### src/rtl/piso_pkg.sv
`default_nettype none
// ============================================================================
// Module      : piso_pkg
// Description : Shared types and constants for the piso_tx transmitter.
// Revision    : 1.0 - initial release
// ============================================================================
package piso_pkg;

    // Default serial word length.
    localparam int PISO_WIDTH = 4;

    // Transmitter FSM encoding.
    typedef enum logic {
        ST_IDLE  = 1'b0,
        ST_SHIFT = 1'b1
    } piso_state_e;

endpackage : piso_pkg
`default_nettype wire

### src/rtl/bit_counter.sv
`default_nettype none
// ============================================================================
// Module      : bit_counter
// Description : Bit-position counter with synchronous clear, enable and a
//               terminal-count flag at WIDTH-1. Asynchronous active-low reset.
// Revision    : 1.0 - initial release
// ============================================================================
module bit_counter
    import piso_pkg::*;
#(
    parameter  int WIDTH = PISO_WIDTH,
    localparam int CW    = (WIDTH > 1) ? $clog2(WIDTH) : 1
) (
    input  logic          clk,
    input  logic          clr,
    input  logic          sclr_i,
    input  logic          en_i,
    output logic [CW-1:0] cnt_o,
    output logic          tc_o
);

    localparam logic [CW-1:0] C_TERMINAL = CW'(WIDTH - 1);

    logic [CW-1:0] cnt_q;
    logic [CW-1:0] cnt_d;

    // Next count: clear wins over increment.
    always_comb begin
        cnt_d = cnt_q;
        if (sclr_i) begin
            cnt_d = '0;
        end else if (en_i) begin
            cnt_d = cnt_q + 1'b1;
        end
    end

    // Count register.
    always_ff @(posedge clk or negedge clr) begin
        if (!clr) begin
            cnt_q <= '0;
        end else begin
            cnt_q <= cnt_d;
        end
    end

    assign cnt_o = cnt_q;
    assign tc_o  = (cnt_q == C_TERMINAL);

endmodule : bit_counter
`default_nettype wire

### src/rtl/piso_tx.sv
`default_nettype none
// ============================================================================
// Module      : piso_tx
// Description : Parallel-in/serial-out transmitter. Accepts a WIDTH-bit word
//               over valid/ready and emits it one bit per enabled clock with
//               a valid strobe and last-bit marker. Words can stream
//               back-to-back; shift_en low freezes the stream.
// Revision    : 1.0 - initial release
// ============================================================================
module piso_tx
    import piso_pkg::*;
#(
    parameter  int WIDTH     = PISO_WIDTH,
    parameter  int MSB_FIRST = 1,
    localparam int CW        = (WIDTH > 1) ? $clog2(WIDTH) : 1
) (
    input  logic             clk,
    input  logic             clr,
    input  logic             load_valid,
    output logic             load_ready,
    input  logic [WIDTH-1:0] data_in,
    input  logic             shift_en,
    output logic             d_out,
    output logic             d_valid,
    output logic             last
);

    piso_state_e      state_q;
    piso_state_e      state_d;
    logic [WIDTH-1:0] hold_q;
    logic [WIDTH-1:0] hold_d;

    logic             w_cnt_clr;
    logic             w_cnt_en;
    logic [CW-1:0]    w_cnt;
    logic             w_tc;
    logic [WIDTH-1:0] w_order;   // holding word rearranged so index = send position

    bit_counter #(
        .WIDTH (WIDTH)
    ) u_bit_counter (
        .clk    (clk),
        .clr    (clr),
        .sclr_i (w_cnt_clr),
        .en_i   (w_cnt_en),
        .cnt_o  (w_cnt),
        .tc_o   (w_tc)
    );

    generate
        if (MSB_FIRST != 0) begin : g_msb_first
            for (genvar i = 0; i < WIDTH; i++) begin : g_rev
                assign w_order[i] = hold_q[WIDTH-1-i];
            end
        end else begin : g_lsb_first
            assign w_order = hold_q;
        end
    endgenerate

    // Next-state, holding-register, counter-control and output decode.
    // Outputs never look at load_valid, so the handshake has no comb loop.
    always_comb begin
        state_d    = state_q;
        hold_d     = hold_q;
        w_cnt_clr  = 1'b0;
        w_cnt_en   = 1'b0;
        d_out      = 1'b0;
        d_valid    = 1'b0;
        last       = 1'b0;
        load_ready = 1'b0;
        case (state_q)
            ST_IDLE: begin
                load_ready = clr;
                if (load_valid && clr) begin
                    hold_d    = data_in;
                    w_cnt_clr = 1'b1;
                    state_d   = ST_SHIFT;
                end
            end
            ST_SHIFT: begin
                d_out      = w_order[w_cnt];
                d_valid    = shift_en;
                last       = w_tc & shift_en;
                load_ready = clr & w_tc & shift_en;
                if (shift_en) begin
                    if (w_tc) begin
                        w_cnt_clr = 1'b1;
                        if (load_valid) begin
                            hold_d = data_in;
                        end else begin
                            state_d = ST_IDLE;
                        end
                    end else begin
                        w_cnt_en = 1'b1;
                    end
                end
            end
            default: begin
                state_d = ST_IDLE;
            end
        endcase
    end

    // State and holding registers; reset aborts any word in flight.
    always_ff @(posedge clk or negedge clr) begin
        if (!clr) begin
            state_q <= ST_IDLE;
            hold_q  <= '0;
        end else begin
            state_q <= state_d;
            hold_q  <= hold_d;
        end
    end

endmodule : piso_tx
`default_nettype wire

### config.mk
export PLATFORM = asap7
export DESIGN_NAME = piso_tx
export DESIGN_NICKNAME = d
export VERILOG_FILES = /design/src/rtl/piso_pkg.sv /design/src/rtl/bit_counter.sv /design/src/rtl/piso_tx.sv
export SDC_FILE = /design/constraint.sdc
export NUM_CORES = 1
export LEC_CHECK = 0
export BUFFER_PORTS_ARGS = -buffer_cell BUFx4_ASAP7_75t_R
export CAP_MARGIN = 20
export CORE_AREA = 1 1 5.1 5.3
export CORNER = WC
export CTS_CLUSTER_DIAMETER = 25
export DETAILED_ROUTE_END_ITERATION = 10
export DIE_AREA = 0 0 6.1 6.3
export GPL_TIMING_DRIVEN = 0
export SYNTH_ARGS = -nofsm -noshare
export SYNTH_HDL_FRONTEND = slang
export SYNTH_SLANG_ARGS = --single-unit
### constraint.sdc
# times in ps, capacitances in fF
create_clock -name clk -period 450 [get_ports clk]
set_input_delay 45 -clock clk [delete_from_list [all_inputs] [get_ports clk]]
set_output_delay 45 -clock clk [all_outputs]
set_load 2 [all_outputs]
Word level (Yosys, flattened, before mapping)
Index checks and enable logic that the tools add are counted.

Register bits: 7. Input port bits: 8. Word-level logic and storage cells: 41.

Add/subtract/negate cells: 1. Magnitude comparators: 1. Equality and inequality tests: 5. Muxes and demuxes: 24. Bitwise logic cells: 4. Reductions and logical operators: 3.

Operators by type and width (number): two-way mux 4 bit (4); two-way mux 1 bit (13); case mux 4 bit (2 select lines) (1); inequality test 2 bit (second input constant) (3); case mux 1 bit (2 select lines) (3); two-way mux 2 bit (2); AND reduction 4 bit (1); bitwise AND 1 bit (3); less-than comparator 2 x 3 -> 1 bit (second input constant) (1); adder 2 x 1 -> 2 bit (second input constant) (1); binary-select mux 1 bit (select 2 bit) (1); == test 2 bit (second input constant) (1); inequality test 2 x 1 -> 1 bit (second input constant) (1); nonzero test 2 bit (1); logical AND 1 bit (1); inverter 1 bit (1).

Depth between registers and ports, before layout
Gate-level depths: netlist (run 1).

Depth in word-level cells: 6. Mapped depth: 5. Gate-level depth less buffers: 4.

By module
Synthesis (run 1) repeated with hierarchy kept, for this count alone.

Cell total of the unflattened synthesis: 49. Area, all modules: 6.517 um^2.

By module, submodules not included: piso_tx (times used 1, cells an instance 37, area an instance 4.928 um^2); bit_counter (times used 1, cells an instance 12, area an instance 1.589 um^2).

Worst setup path after synthesis (run 1)
No wires, ideal clock.

Path kind: reg2reg. Start: register state_q. End: register hold_q[2]. Arrival: 282.5 ps. Required time: 415.9 ps. Path slack: 133.4 ps. Cell stages (with the launch flop): 5. Path buffers: 0. Period minus slack after synthesis: 316.6 ps. Cell sequence: DFFASRHQNx1 > NOR2x2 > AO32x1 > NAND2x1 > OA21x2.

Cells in the longest elaborated chain, start to end: 3. Elaborated cells on any way between the ends: 7. Classes of those cells: eq/ne: 4; mux: 1; bitwise: 1; reduce/logical: 1.

Ends and longest elaborated chain: start: declaration (RTL line piso_tx.sv:28) `piso_state_e state_q;`; start signal: assignment (RTL line piso_tx.sv:110) `state_q <= state_d;`; inverter 1 bit; inequality test 2 bit (no source line); AND reduction 4 bit (no source line); end signal: assignment (RTL line piso_tx.sv:111) `hold_q <= hold_d;`; end: declaration (RTL line piso_tx.sv:30) `logic [WIDTH-1:0] hold_q;`.

Several ways; a longest one is shown, not always the timed one. A chain may end at the register's enable or synchronous reset.

Final worst setup path (run 1)
Start: register u_bit_counter.cnt_q[0] (netlist: u_bit_counter.cnt_o[0]). End: output port d_out.

Cells in the longest elaborated chain, start to end: 3.

Ends and longest elaborated chain: start: declaration (RTL line bit_counter.sv:24) `logic [CW-1:0] cnt_q;`; start signal: assignment (RTL line bit_counter.sv:42) `cnt_q <= cnt_d;`; binary-select mux 1 bit (select 2 bit) (RTL line piso_tx.sv:81) `d_out = w_order[w_cnt];`; two-way mux 1 bit (implied by the code) (RTL line piso_tx.sv:81); two-way mux 1 bit (RTL line piso_tx.sv:71) `case (state_q)`; end: declaration (RTL line piso_tx.sv:23) `output logic d_out,`.

No other way between the ends. The select of a mux whose other input is x is not followed.

==> summary.txt, run 1 <==
STA
  – Unrepaired setup endpoints after global routing: false
  – Final setup viols: 0
  – Final hold vios: 0
  – Setup Skew: 3.01 ps
  – Least-Margin Pin Slew: 103 ps
  – Post-layout min period: 392 ps
  – Fmax achieved: 2550 MHz
  – Period utilization: 0.872
  – Final Slew Violations: 0
  – TNS Setup: 0 ps
  – Hold Slack: 14.6 ps
  – Max_slew headroom: 0.679

Synthesis
  – Cells after synthesis: 48
  – Post-synth ARST share: 1.00
  – Synth top area share: 0.417
  – Syn Area/Cell: 0.132 um2
  – Synth cell types: 17
  – Post-Syn Area: 6.36 um2
  – Post-synthesis sequential area ratio: 0.417
  – Top FF cell, synth: DFFASRHQNx1
  – Seq cells post-synth: 7
  – Post-synth top area cell: DFFASRHQNx1
  – Area contributors post-synth: DFFASRHQNx1 (42%), OA21x2 (9.6%), AO21x1 (6.9%)
  – Ys Warns: 1

Outcome
  – Status: completed

Clock tree
  – Reg clk slew, reported paths: 24 ps
  – Clk Latency, worst-skew pair: 54 ps
  – Root Driver: BUFx2
  – Clk buf depth: 2
  – CTS tree: done
  – Post-cts resize count: 0
  – CTS sink cnt: 7
  – H-Tree Depth: 1
  – Cts bufs inserted: 3

Critical path
  – Crit start category: register
  – Crit path DAT: 347 ps
  – Critical-path top delay cell: DFFASRHQNx1
  – CP Cell Sequence: INVx1 -> OA211x2 -> OA21x2 -> BUFx4
  – CP required: 405 ps
  – Critical Path Max Stage Delay: 117 ps
  – Crit Path Category: register to output port
  – Critical Path Fanout Max: 6
  – Setup crit end kind: output port

GRT
  – Largest net degree at the start of global routing: 13
  – Global-route wire length before repair: 178 um
  – Congestion Overflow GR: 0
  – Number of global-route vias before repair: 438
  – Total GRT Usage: 0.0383

Place
  – Placed cell areas: 8.51 um2
  – # port buffers: 10
  – Final RePlAce weighted congestion: 0.460
  – Post-DP HPWL: 83.3 um

Detailed routing
  – 1st-iter DRT viols: 15
  – Wirelength, routed: 105 um
  – Vias per inst: 4.73
  – Average wire per standard cell: 1.06 um
  – ANT nets after route: 0
  – # DRC: 0
  – Via count: 468
  – Detailed Routing Iterations Pass 1: 3

Pwr
  – Worst VDD drop: 2.61 mV
  – Leak Pwr: 85.6 nW
  – Pwr dens: 10700 mW/mm2

Layout
  – Area growth, synth to finish: 39.7%
  – Share of cells above drive strength 1: 0.435
  – Design area: 8.88 um2
  – Nets: 78
  – # fillers: 114
  – # diodes: 0

Floorplan
  – CORE AREA: 16.4 um2
  – Die Ht: 6.30 um
  – Die W: 6.10 um
  – Row count: 15
  – Die Area: 38.4 um2
  – Initial Utilization: 0.388
  – Ports: 12

Run
  – Max cap viols: 0

Worst hold path
  – Hold WC Path Type: input pin to asynchronous set/reset pin
## worst paths after layout
check	from	end	slack, ps	cells past startpoint
setup / recovery	u_bit_counter.cnt_o[0]	d_out	58	4
hold / removal	clr	hold_q[1]	15	2
setup reg to reg	state_q	hold_q[3]	109	4
hold reg to reg	hold_q[0]	hold_q[0]	108	2
max in group asynchronous	clr	hold_q[2]	417	2
min in group clk	load_valid	state_q	25	2
## Yosys cell counts (2+ instances only)
cell type and count:
OA211x2 2, BUFx6f 2, AND3x1 4, NAND2x1 4, OA21x2 6, AO21x2 2, AO21x1 5, DFFASRHQNx1 7
INVx1 8
## per-stage QoR
step / power (W) / cells / util / setup WS (ps)
floorplan: 0.0000723 / 54 / - / 133
global placement: 0.0000833 / 94 / 0.519 / 109
detailed placement: 0.0000833 / 94 / 0.519 / 111
CTS: 0.0000957 / 99 / 0.541 / 55.3
global route: 0.0000990 / 99 / 0.541 / 45.1
finish: 0.0000949 / 99 / 0.541 / 57.8
## state kept, by name (all words and copies together), names as in the netlist
register,cells
hold_q,4
u_bit_counter.cnt_o,2
state_q,1
## power breakdown
| group | switching (W) | internal, W | leakage [nW] |
|---|---|---|---|
| Sequential | 0.00000611 | 0.0000249 | 17.7 |
| Combinational | 0.0000203 | 0.0000312 | 64.1 |
| Clock | 0.00000532 | 0.00000695 | 3.77 |
## placed cells by master (no fill, tap or decap), types with 2 or more instances in the layout
master and count:
BUFx2 5, NAND2x1 4, BUFx6f 2, AO21x2 2, TIEHIx1 7, BUFx4 10, AND3x1 4, INVx1 8
OA211x2 2, AO21x1 5, DFFASRHQNx1 7, OA21x2 6
## cells by family (layout without fill, tap and decap cells)
logic type             Yosys count  in the layout  synth area share
AO/OA/AOI/OAI                   18             18             0.289
XOR/XNOR                         1              1            0.0252
buffers and inverters           10             25             0.101
flip-flops                       7              7             0.417
other                            1              7           0.00688
AND/OR/NAND/NOR                 11             11             0.161
## worst max-delay path: cells and delay by family, from the launching register on
family          cells  cell delay [ps]
flops               1              117
compound gates      2              100
buf+inv             2               76
## area by class of cell
cell class              instances  area, um2  share of cell area
flip-flops and latches          7       2.65               0.299
well taps                      30      0.875              0.0985
repair buffers                 11       1.09               0.123
plain buffers                   2      0.292              0.0328
tie cells                       7      0.306              0.0345
inverters                       8      0.350              0.0394
multi-input cells              30       3.02               0.340
clock buffers                   4      0.292              0.0328
## per-layer routing
| layer | up-vias | wire (um) | global-route usage |
|---|---|---|---|
| M2 | 250 | 41 | 0.0761 |
| M6 | 0 | 0 | 0 |
| M4 | 7 | 14 | 0.0310 |
| M7 | - | 0 | 0 |
| M3 | 17 | 43 | 0.0578 |
| M5 | 0 | 7 | 0.0294 |
| M1 | 194 | - | - |
## what timing repair did
item / CTS / global route
hold endpoints to repair: 7 / 0
hold buffers: 1 / 0
setup buffers: 0 / 0
No activity file was read; power rests on OpenSTA's default activity.
==> inputs of run 2 (changes only) <==
Settings changed: BUFFER_PORTS_ARGS -buffer_cell BUFx4_ASAP7_75t_R to -buffer_cell BUFx2_ASAP7_75t_R, REMOVE_ABC_BUFFERS set to 1.
==> summary.txt, run 2 (synthesized netlist as in run 1, its figures left out) <==
Layout
  – Final cell count without fillers: 98 (-1.0%)
  – Register Area: 2.65 um2 (unchanged)
  – Design area: 8.37 um2 (-5.7%)
  – # fillers: 112 (-1.8%)
  – Share of cells above drive strength 1: 0.426 (-0.00831)
  – Commonest non-fill, non-tap cell in the layout: BUFx2
  – Multi-input logic area: 3.02 um2 (unchanged)
  – Largest register FFs: 4 (unchanged)
  – # diodes: 0 (unchanged)
  – Nets: 77 (-1.3%)
  – Largest register by flop count: hold_q
  – Most frequent cells in the layout: BUFx2 (16), INVx1 (8), DFFASRHQNx1 (7), TIEHIx1 (7), OA21x2 (6)
  – Area growth, synth to finish: 31.6%

GRT
  – Global-route wire length before repair: 199 um (+12%)
  – Grt M2 use: 0.0818 (+0.00565)
  – GR Util M4: 0.0321 (+0.00115)
  – Total GRT Usage: 0.0422 (+0.00390)
  – Most Crowded Layer GR: M2
  – M3 Use GR: 0.0708 (+0.0130)
  – Number of global-route vias before repair: 498 (+14%)
  – Congestion Overflow GR: 0 (unchanged)
  – Largest net degree at the start of global routing: 13 (unchanged)

Critical path
  – Flop2flop setup slack: 94 ps (-15 ps)
  – Crit path DAT: 352 ps (+4 ps)
  – Setup crit end kind: output port
  – Crit Path Category: register to output port
  – Worst path bufs/invs: 2 (unchanged)
  – Critical-path top delay cell: DFFASRHQNx1
  – Critical Path Max Stage Delay: 145 ps (+28 ps)
  – CP Cell Sequence: OR3x1 -> INVx1 -> OA21x2 -> BUFx2
  – Cell family with most CP delay: flip-flops
  – CP required: 405 ps (about the same)
  – Crit start category: register
  – Critical Path Fanout Max: 8 (+2)

Pwr
  – Logic pwr share: 0.481 (-0.063)
  – Psw: 0.0000316 W (-0.27%)
  – Internal power: 0.0000583 W (-7.5%)
  – Pwr dens: 10800 mW/mm2 (+0.68%)
  – Power share of the clock group: 0.138 (+0.009)
  – Sequential cell fraction of total power: 0.382 (+0.055)
  – Worst VDD drop: 2.72 mV (+4.3%)
  – Switching share of power: 0.351 (+0.0170)
  – Leak Pwr: 72.0 nW (-16%)

STA
  – Unrepaired setup endpoints after global routing: false
  – Final Slew Violations: 0 (unchanged)
  – Max_slew headroom: 0.554 (-0.125)
  – Period utilization: 0.881 (+0.00979)
  – Setup Skew: 3.59 ps (+0.583 ps)
  – Final hold vios: 0 (unchanged)
  – Final setup viols: 0 (unchanged)
  – TNS Setup: 0 ps (unchanged)
  – Least-Margin Pin Slew: 143 ps (+39.9 ps)
  – Fmax achieved: 2520 MHz (-1.1%)
  – Post-layout min period: 397 ps (+4.40 ps)

Detailed routing
  – Wirelength, routed: 110 um (+4.8%)
  – Detailed Routing Iterations Pass 1: 4 (+1)
  – ANT nets after route: 0 (unchanged)
  – # DRC: 0 (unchanged)
  – Vias per inst: 4.74 (+0.37%)
  – Via count: 465 (-0.64%)
  – 1st-iter DRT viols: 16 (+1)
  – Average wire per standard cell: 1.12 um (+5.8%)

Place
  – Dpl cells: 93 (-1.1%)
  – Placed cell areas: 8.00 um2 (-6.0%)
  – Final RePlAce weighted congestion: 0.469 (+1.8%)
  – Post-DP HPWL: 83.5 um (+0.24%)
  – # port buffers: 11 (+1)

Outcome
  – Status: completed

Floorplan
  – Die W: 6.10 um (unchanged)
  – Ports: 12 (unchanged)
  – Die Ht: 6.30 um (unchanged)
  – Row count: 15 (unchanged)
  – Initial Utilization: 0.388 (unchanged)
  – CORE AREA: 16.4 um2 (unchanged)
  – Die Area: 38.4 um2 (unchanged)

Clock tree
  – CTS sink cnt: 7 (unchanged)
  – Cts bufs inserted: 3 (unchanged)
  – H-Tree Depth: 1 (unchanged)
  – Reg clk slew, reported paths: 24 ps (about the same)
  – Clk Latency, worst-skew pair: 55 ps (about the same)
  – Root Driver: BUFx2
  – Clk buf depth: 2 (unchanged)
  – Post-CTS setup buffer count: 0 (unchanged)
  – Post-cts resize count: 0 (unchanged)
  – CTS tree: done

Run
  – Max cap viols: 0 (unchanged)

Worst hold path
  – Hold WC Path Type: input pin to asynchronous set/reset pin
-- run 2: cell count changes in the layout (fill, tap and decap cells not counted) --
cell and change:
BUFx2 +11, BUFx4 -10, BUFx6f -2
-- run 2: power groups by stage --
| stage | Combinational [W] | Clock, W | Sequential (W) |
|---|---|---|---|
| detailed placement | 0.0000434 | 0 | 0.0000348 |
| CTS | 0.0000437 | 0.0000126 | 0.0000344 |
| global route | 0.0000460 | 0.0000133 | 0.0000351 |
| floorplan | 0.0000358 | 0 | 0.0000334 |
| finish | 0.0000433 | 0.0000124 | 0.0000344 |
| global placement | 0.0000434 | 0 | 0.0000347 |
-- run 2: what timing repair did --
| action | CTS | global route |
|---|---|---|
| hold buffers | 1 | 0 |
| endpoints found under the hold margin | 7 | 0 |
| endpoints found under the setup margin | 0 | 0 |
-- run 2: final timing paths --
| kind | endpoint | cells after the start | from |
|---|---|---|---|
| max in group asynchronous | hold_q[1] | 2 | clr |
| worst max register to register | hold_q[2] | 4 | u_bit_counter.cnt_o[1] |
| worst min register to register | hold_q[0] | 2 | hold_q[0] |
| worst min-delay path | u_bit_counter.cnt_o[0] | 2 | clr |
| min in group clk | hold_q[2] | 2 | data_in[2] |
| worst max-delay path | load_ready | 4 | u_bit_counter.cnt_o[1] |
-- run 2: stage by stage --
step | worst slack, ps | hold WS (ps) | utilization | power (W)
finish | 53.4 | 11.9 | 0.510 | 0.0000900
global route | 38.2 | 9.69 | 0.510 | 0.0000945
CTS | 52.4 | 11.2 | 0.510 | 0.0000907
detailed placement | 93.6 | 54.1 | 0.488 | 0.0000782
global placement | 93.2 | 53.9 | 0.488 | 0.0000780
floorplan | 119 | 16.8 | - | 0.0000692
-- run 2: cell type report --
cell class / instances / area share
inverter: 8 / 0.0418
sequential: 7 / 0.317
tie: 7 / 0.0366
tap: 30 / 0.105
clock buffer: 4 / 0.0348
multi-input combinational: 30 / 0.361
timing repair buffer: 12 / 0.105
-- run 2: metal layers --
layer	up-vias	routed length, um
M1	192	-
M2	246	40
M3	21	50
M4	6	15
M5	0	4
M6	0	0
M7	-	0
==> inputs of run 3 (changes only) <==
Settings changed: SYNTH_HIERARCHICAL set to 1, SYNTH_MINIMUM_KEEP_SIZE set to 0.
==> summary.txt, run 3 <==
Layout
  – Area growth, synth to finish: 34.5%
  – Most frequent cells in the layout: BUFx2 (15), INVx1 (8)
  – Share of cells above drive strength 1: 0.449 (+0.0228)
  – Commonest non-fill, non-tap cell in the layout: BUFx2
  – Largest register FFs: 4 (unchanged)
  – Fin util: 0.534 (+0.0240)
  – # diodes: 0 (unchanged)
  – Nets: 78 (+1.3%)
  – Largest register by flop count: hold_q

Synthesis
  – Ys Warns: 33 (+32)
  – Post-synthesis sequential area ratio: 0.407 (-0.0103)
  – Top FF cell, synth: DFFASRHQNx1
  – Syn Area/Cell: 0.133 um2 (+0.42%)
  – Area contributors post-synth: DFFASRHQNx1 (41%), OA21x2 (11%), NAND2x1 (9.4%)
  – Top-count cell post-synth: INVx1
  – Post-Syn Area: 6.52 um2 (+2.5%)
  – Post-synth top cells: INVx1 (8), DFFASRHQNx1 (7), NAND2x1 (7), OA21x2 (7), NOR2x1 (3)
  – Seq cells post-synth: 7 (unchanged)
  – Post-synth top area cell: DFFASRHQNx1
  – Synth cell types: 18 (+1)
  – Cells after synthesis: 49 (+2.1%)
  – Synth top area share: 0.407 (-0.0103)
  – Post-synth ARST share: 1.00 (unchanged)

Outcome
  – Status: completed

Clock tree
  – CTS sink cnt: 7 (unchanged)
  – Reg clk slew, reported paths: 27 ps (+3 ps)
  – Clk Latency, worst-skew pair: 56 ps (about the same)
  – H-Tree Depth: 1 (unchanged)
  – CTS tree: done
  – Post-cts resize count: 0 (unchanged)
  – Root Driver: BUFx2
  – Clk buf depth: 2 (unchanged)
  – Post-CTS setup buffer count: 0 (unchanged)
  – Hold_buf cts: 1 (unchanged)
  – Cts bufs inserted: 3 (unchanged)

Critical path
  – Reg2Reg Depth: 5 (+1)
  – R2r startpoint: state_q
  – Crit Path Category: register to output port
  – Reg-to-Reg End: u_bit_counter/cnt_o[1]
  – Flop2flop setup slack: 90 ps (-4 ps)
  – CP required: 405 ps (about the same)
  – Crit path from: u_bit_counter/cnt_o[1]
  – Crit path DAT: 343 ps (-9 ps)
  – Critical Path Fanout Max: 5 (-3)
  – Setup crit end kind: output port
  – Crit start category: register

Detailed routing
  – Via count: 451 (-3.0%)
  – Average wire per standard cell: 1.02 um (-9.1%)
  – 1st-iter DRT viols: 1 (-15)
  – ANT nets after route: 0 (unchanged)
  – Wirelength, routed: 101 um (-8.2%)
  – # DRC: 0 (unchanged)
  – Detailed Routing Iterations Pass 1: 2 (-2)
  – Vias per inst: 4.56 (-4.0%)

Floorplan
  – Die Ht: 6.30 um (unchanged)
  – Initial Utilization: 0.397 (+0.00975)
  – Die W: 6.10 um (unchanged)
  – Die Area: 38.4 um2 (unchanged)
  – CORE AREA: 16.4 um2 (unchanged)
  – Ports: 12 (unchanged)
  – Row count: 15 (unchanged)

STA
  – Max_slew headroom: 0.621 (+0.0673)
  – Final hold vios: 0 (unchanged)
  – TNS Setup: 0 ps (unchanged)
  – Setup Skew: 4.01 ps (+0.422 ps)
  – Final WS setup: 62.3 ps (+8.93 ps)
  – Final setup viols: 0 (unchanged)
  – Hold Slack: 9.85 ps (-2.02 ps)
  – Least-Margin Pin Slew: 121 ps (-21.5 ps)
  – Unrepaired setup endpoints after global routing: false
  – Final Slew Violations: 0 (unchanged)
  – Fmax achieved: 2580 MHz (+2.3%)
  – Period utilization: 0.861 (-0.0198)
  – Post-layout min period: 388 ps (-8.93 ps)

Place
  – DP Worst Slack: 90.5 ps (-3.08 ps)
  – Final RePlAce weighted congestion: 0.483 (+3.0%)
  – Post-DP HPWL: 80.3 um (-3.8%)
  – # port buffers: 11 (unchanged)

GRT
  – Largest net degree at the start of global routing: 11 (-2)
  – Number of global-route vias before repair: 452 (-9.2%)
  – Total GRT Usage: 0.0405 (-0.00171)
  – Congestion Overflow GR: 0 (unchanged)
  – Global-route wire length before repair: 183 um (-8.0%)

Pwr
  – Worst VDD drop: 2.52 mV (-7.3%)
  – Pwr dens: 10200 mW/mm2 (-4.9%)
  – Final Power: 0.0000897 W (-0.41%)
  – Leak Pwr: 80.3 nW (+12%)

Worst hold path
  – Hold WC Path Type: input pin to asynchronous set/reset pin

Run
  – Max cap viols: 0 (unchanged)
run 3: metal layers:
layer	vias up	routed length [um]	global-route usage
M7	-	0	0
M6	0	0	0
M5	0	8	0.0348
M4	12	8	0.0218
M3	17	43	0.0627
M2	237	40	0.0852
M1	185	-	-
run 3: layout make-up:
class                           instances  area, um2
Clock buffer                            4      0.423
Inverter                               10      0.467
Tie cell                                7      0.306
Sequential cell                         7       2.65
Timing Repair Buffer                   12      0.875
Fill cell                              98       7.64
Multi-Input combinational cell         29       3.16
Tap cell                               30      0.875
run 3: logic make-up after synthesis:
group,count (synthesis),synth area share
compound gates,14,0.242
flops,7,0.407
buf+inv,11,0.0940
simple gates,14,0.219
xor+xnor,1,0.0246
other cells,2,0.0134
run 3: how the worst max path moves through the flow:
stage / end / slack [ps] / cells past startpoint
finish: d_out / 62 / 5
global route: load_ready / 43 / 5
CTS: load_ready / 59 / 5
floorplan: u_bit_counter/cnt_o[1] / 106 / 5
global placement: u_bit_counter/cnt_o[1] / 92 / 5
detailed placement: u_bit_counter/cnt_o[1] / 91 / 5
run 3: through the flow:
step / cell area [um2] / std cells
after floorplan: 6.59 / 53
after global placement: 8.27 / 94
after detailed placement: 8.27 / 94
after CTS: 8.76 / 99
after global routing: 8.76 / 99
final: 8.76 / 99
run 3: where the power goes:
| part | internal [W] | switching [W] | leakage [nW] |
|---|---|---|---|
| Combinational | 0.0000223 | 0.0000173 | 54.7 |
| Clock | 0.0000125 | 0.00000605 | 7.07 |
| Sequential | 0.0000244 | 0.00000707 | 18.6 |
| Total | 0.0000592 | 0.0000304 | 80.3 |
run 3: critical path: stages (launching register included):
cell and delay, ps:
DFFASRHQNx1 112, INVx2 34, NAND2x1 16, OA211x2 53
OA21x2 38, BUFx2 33
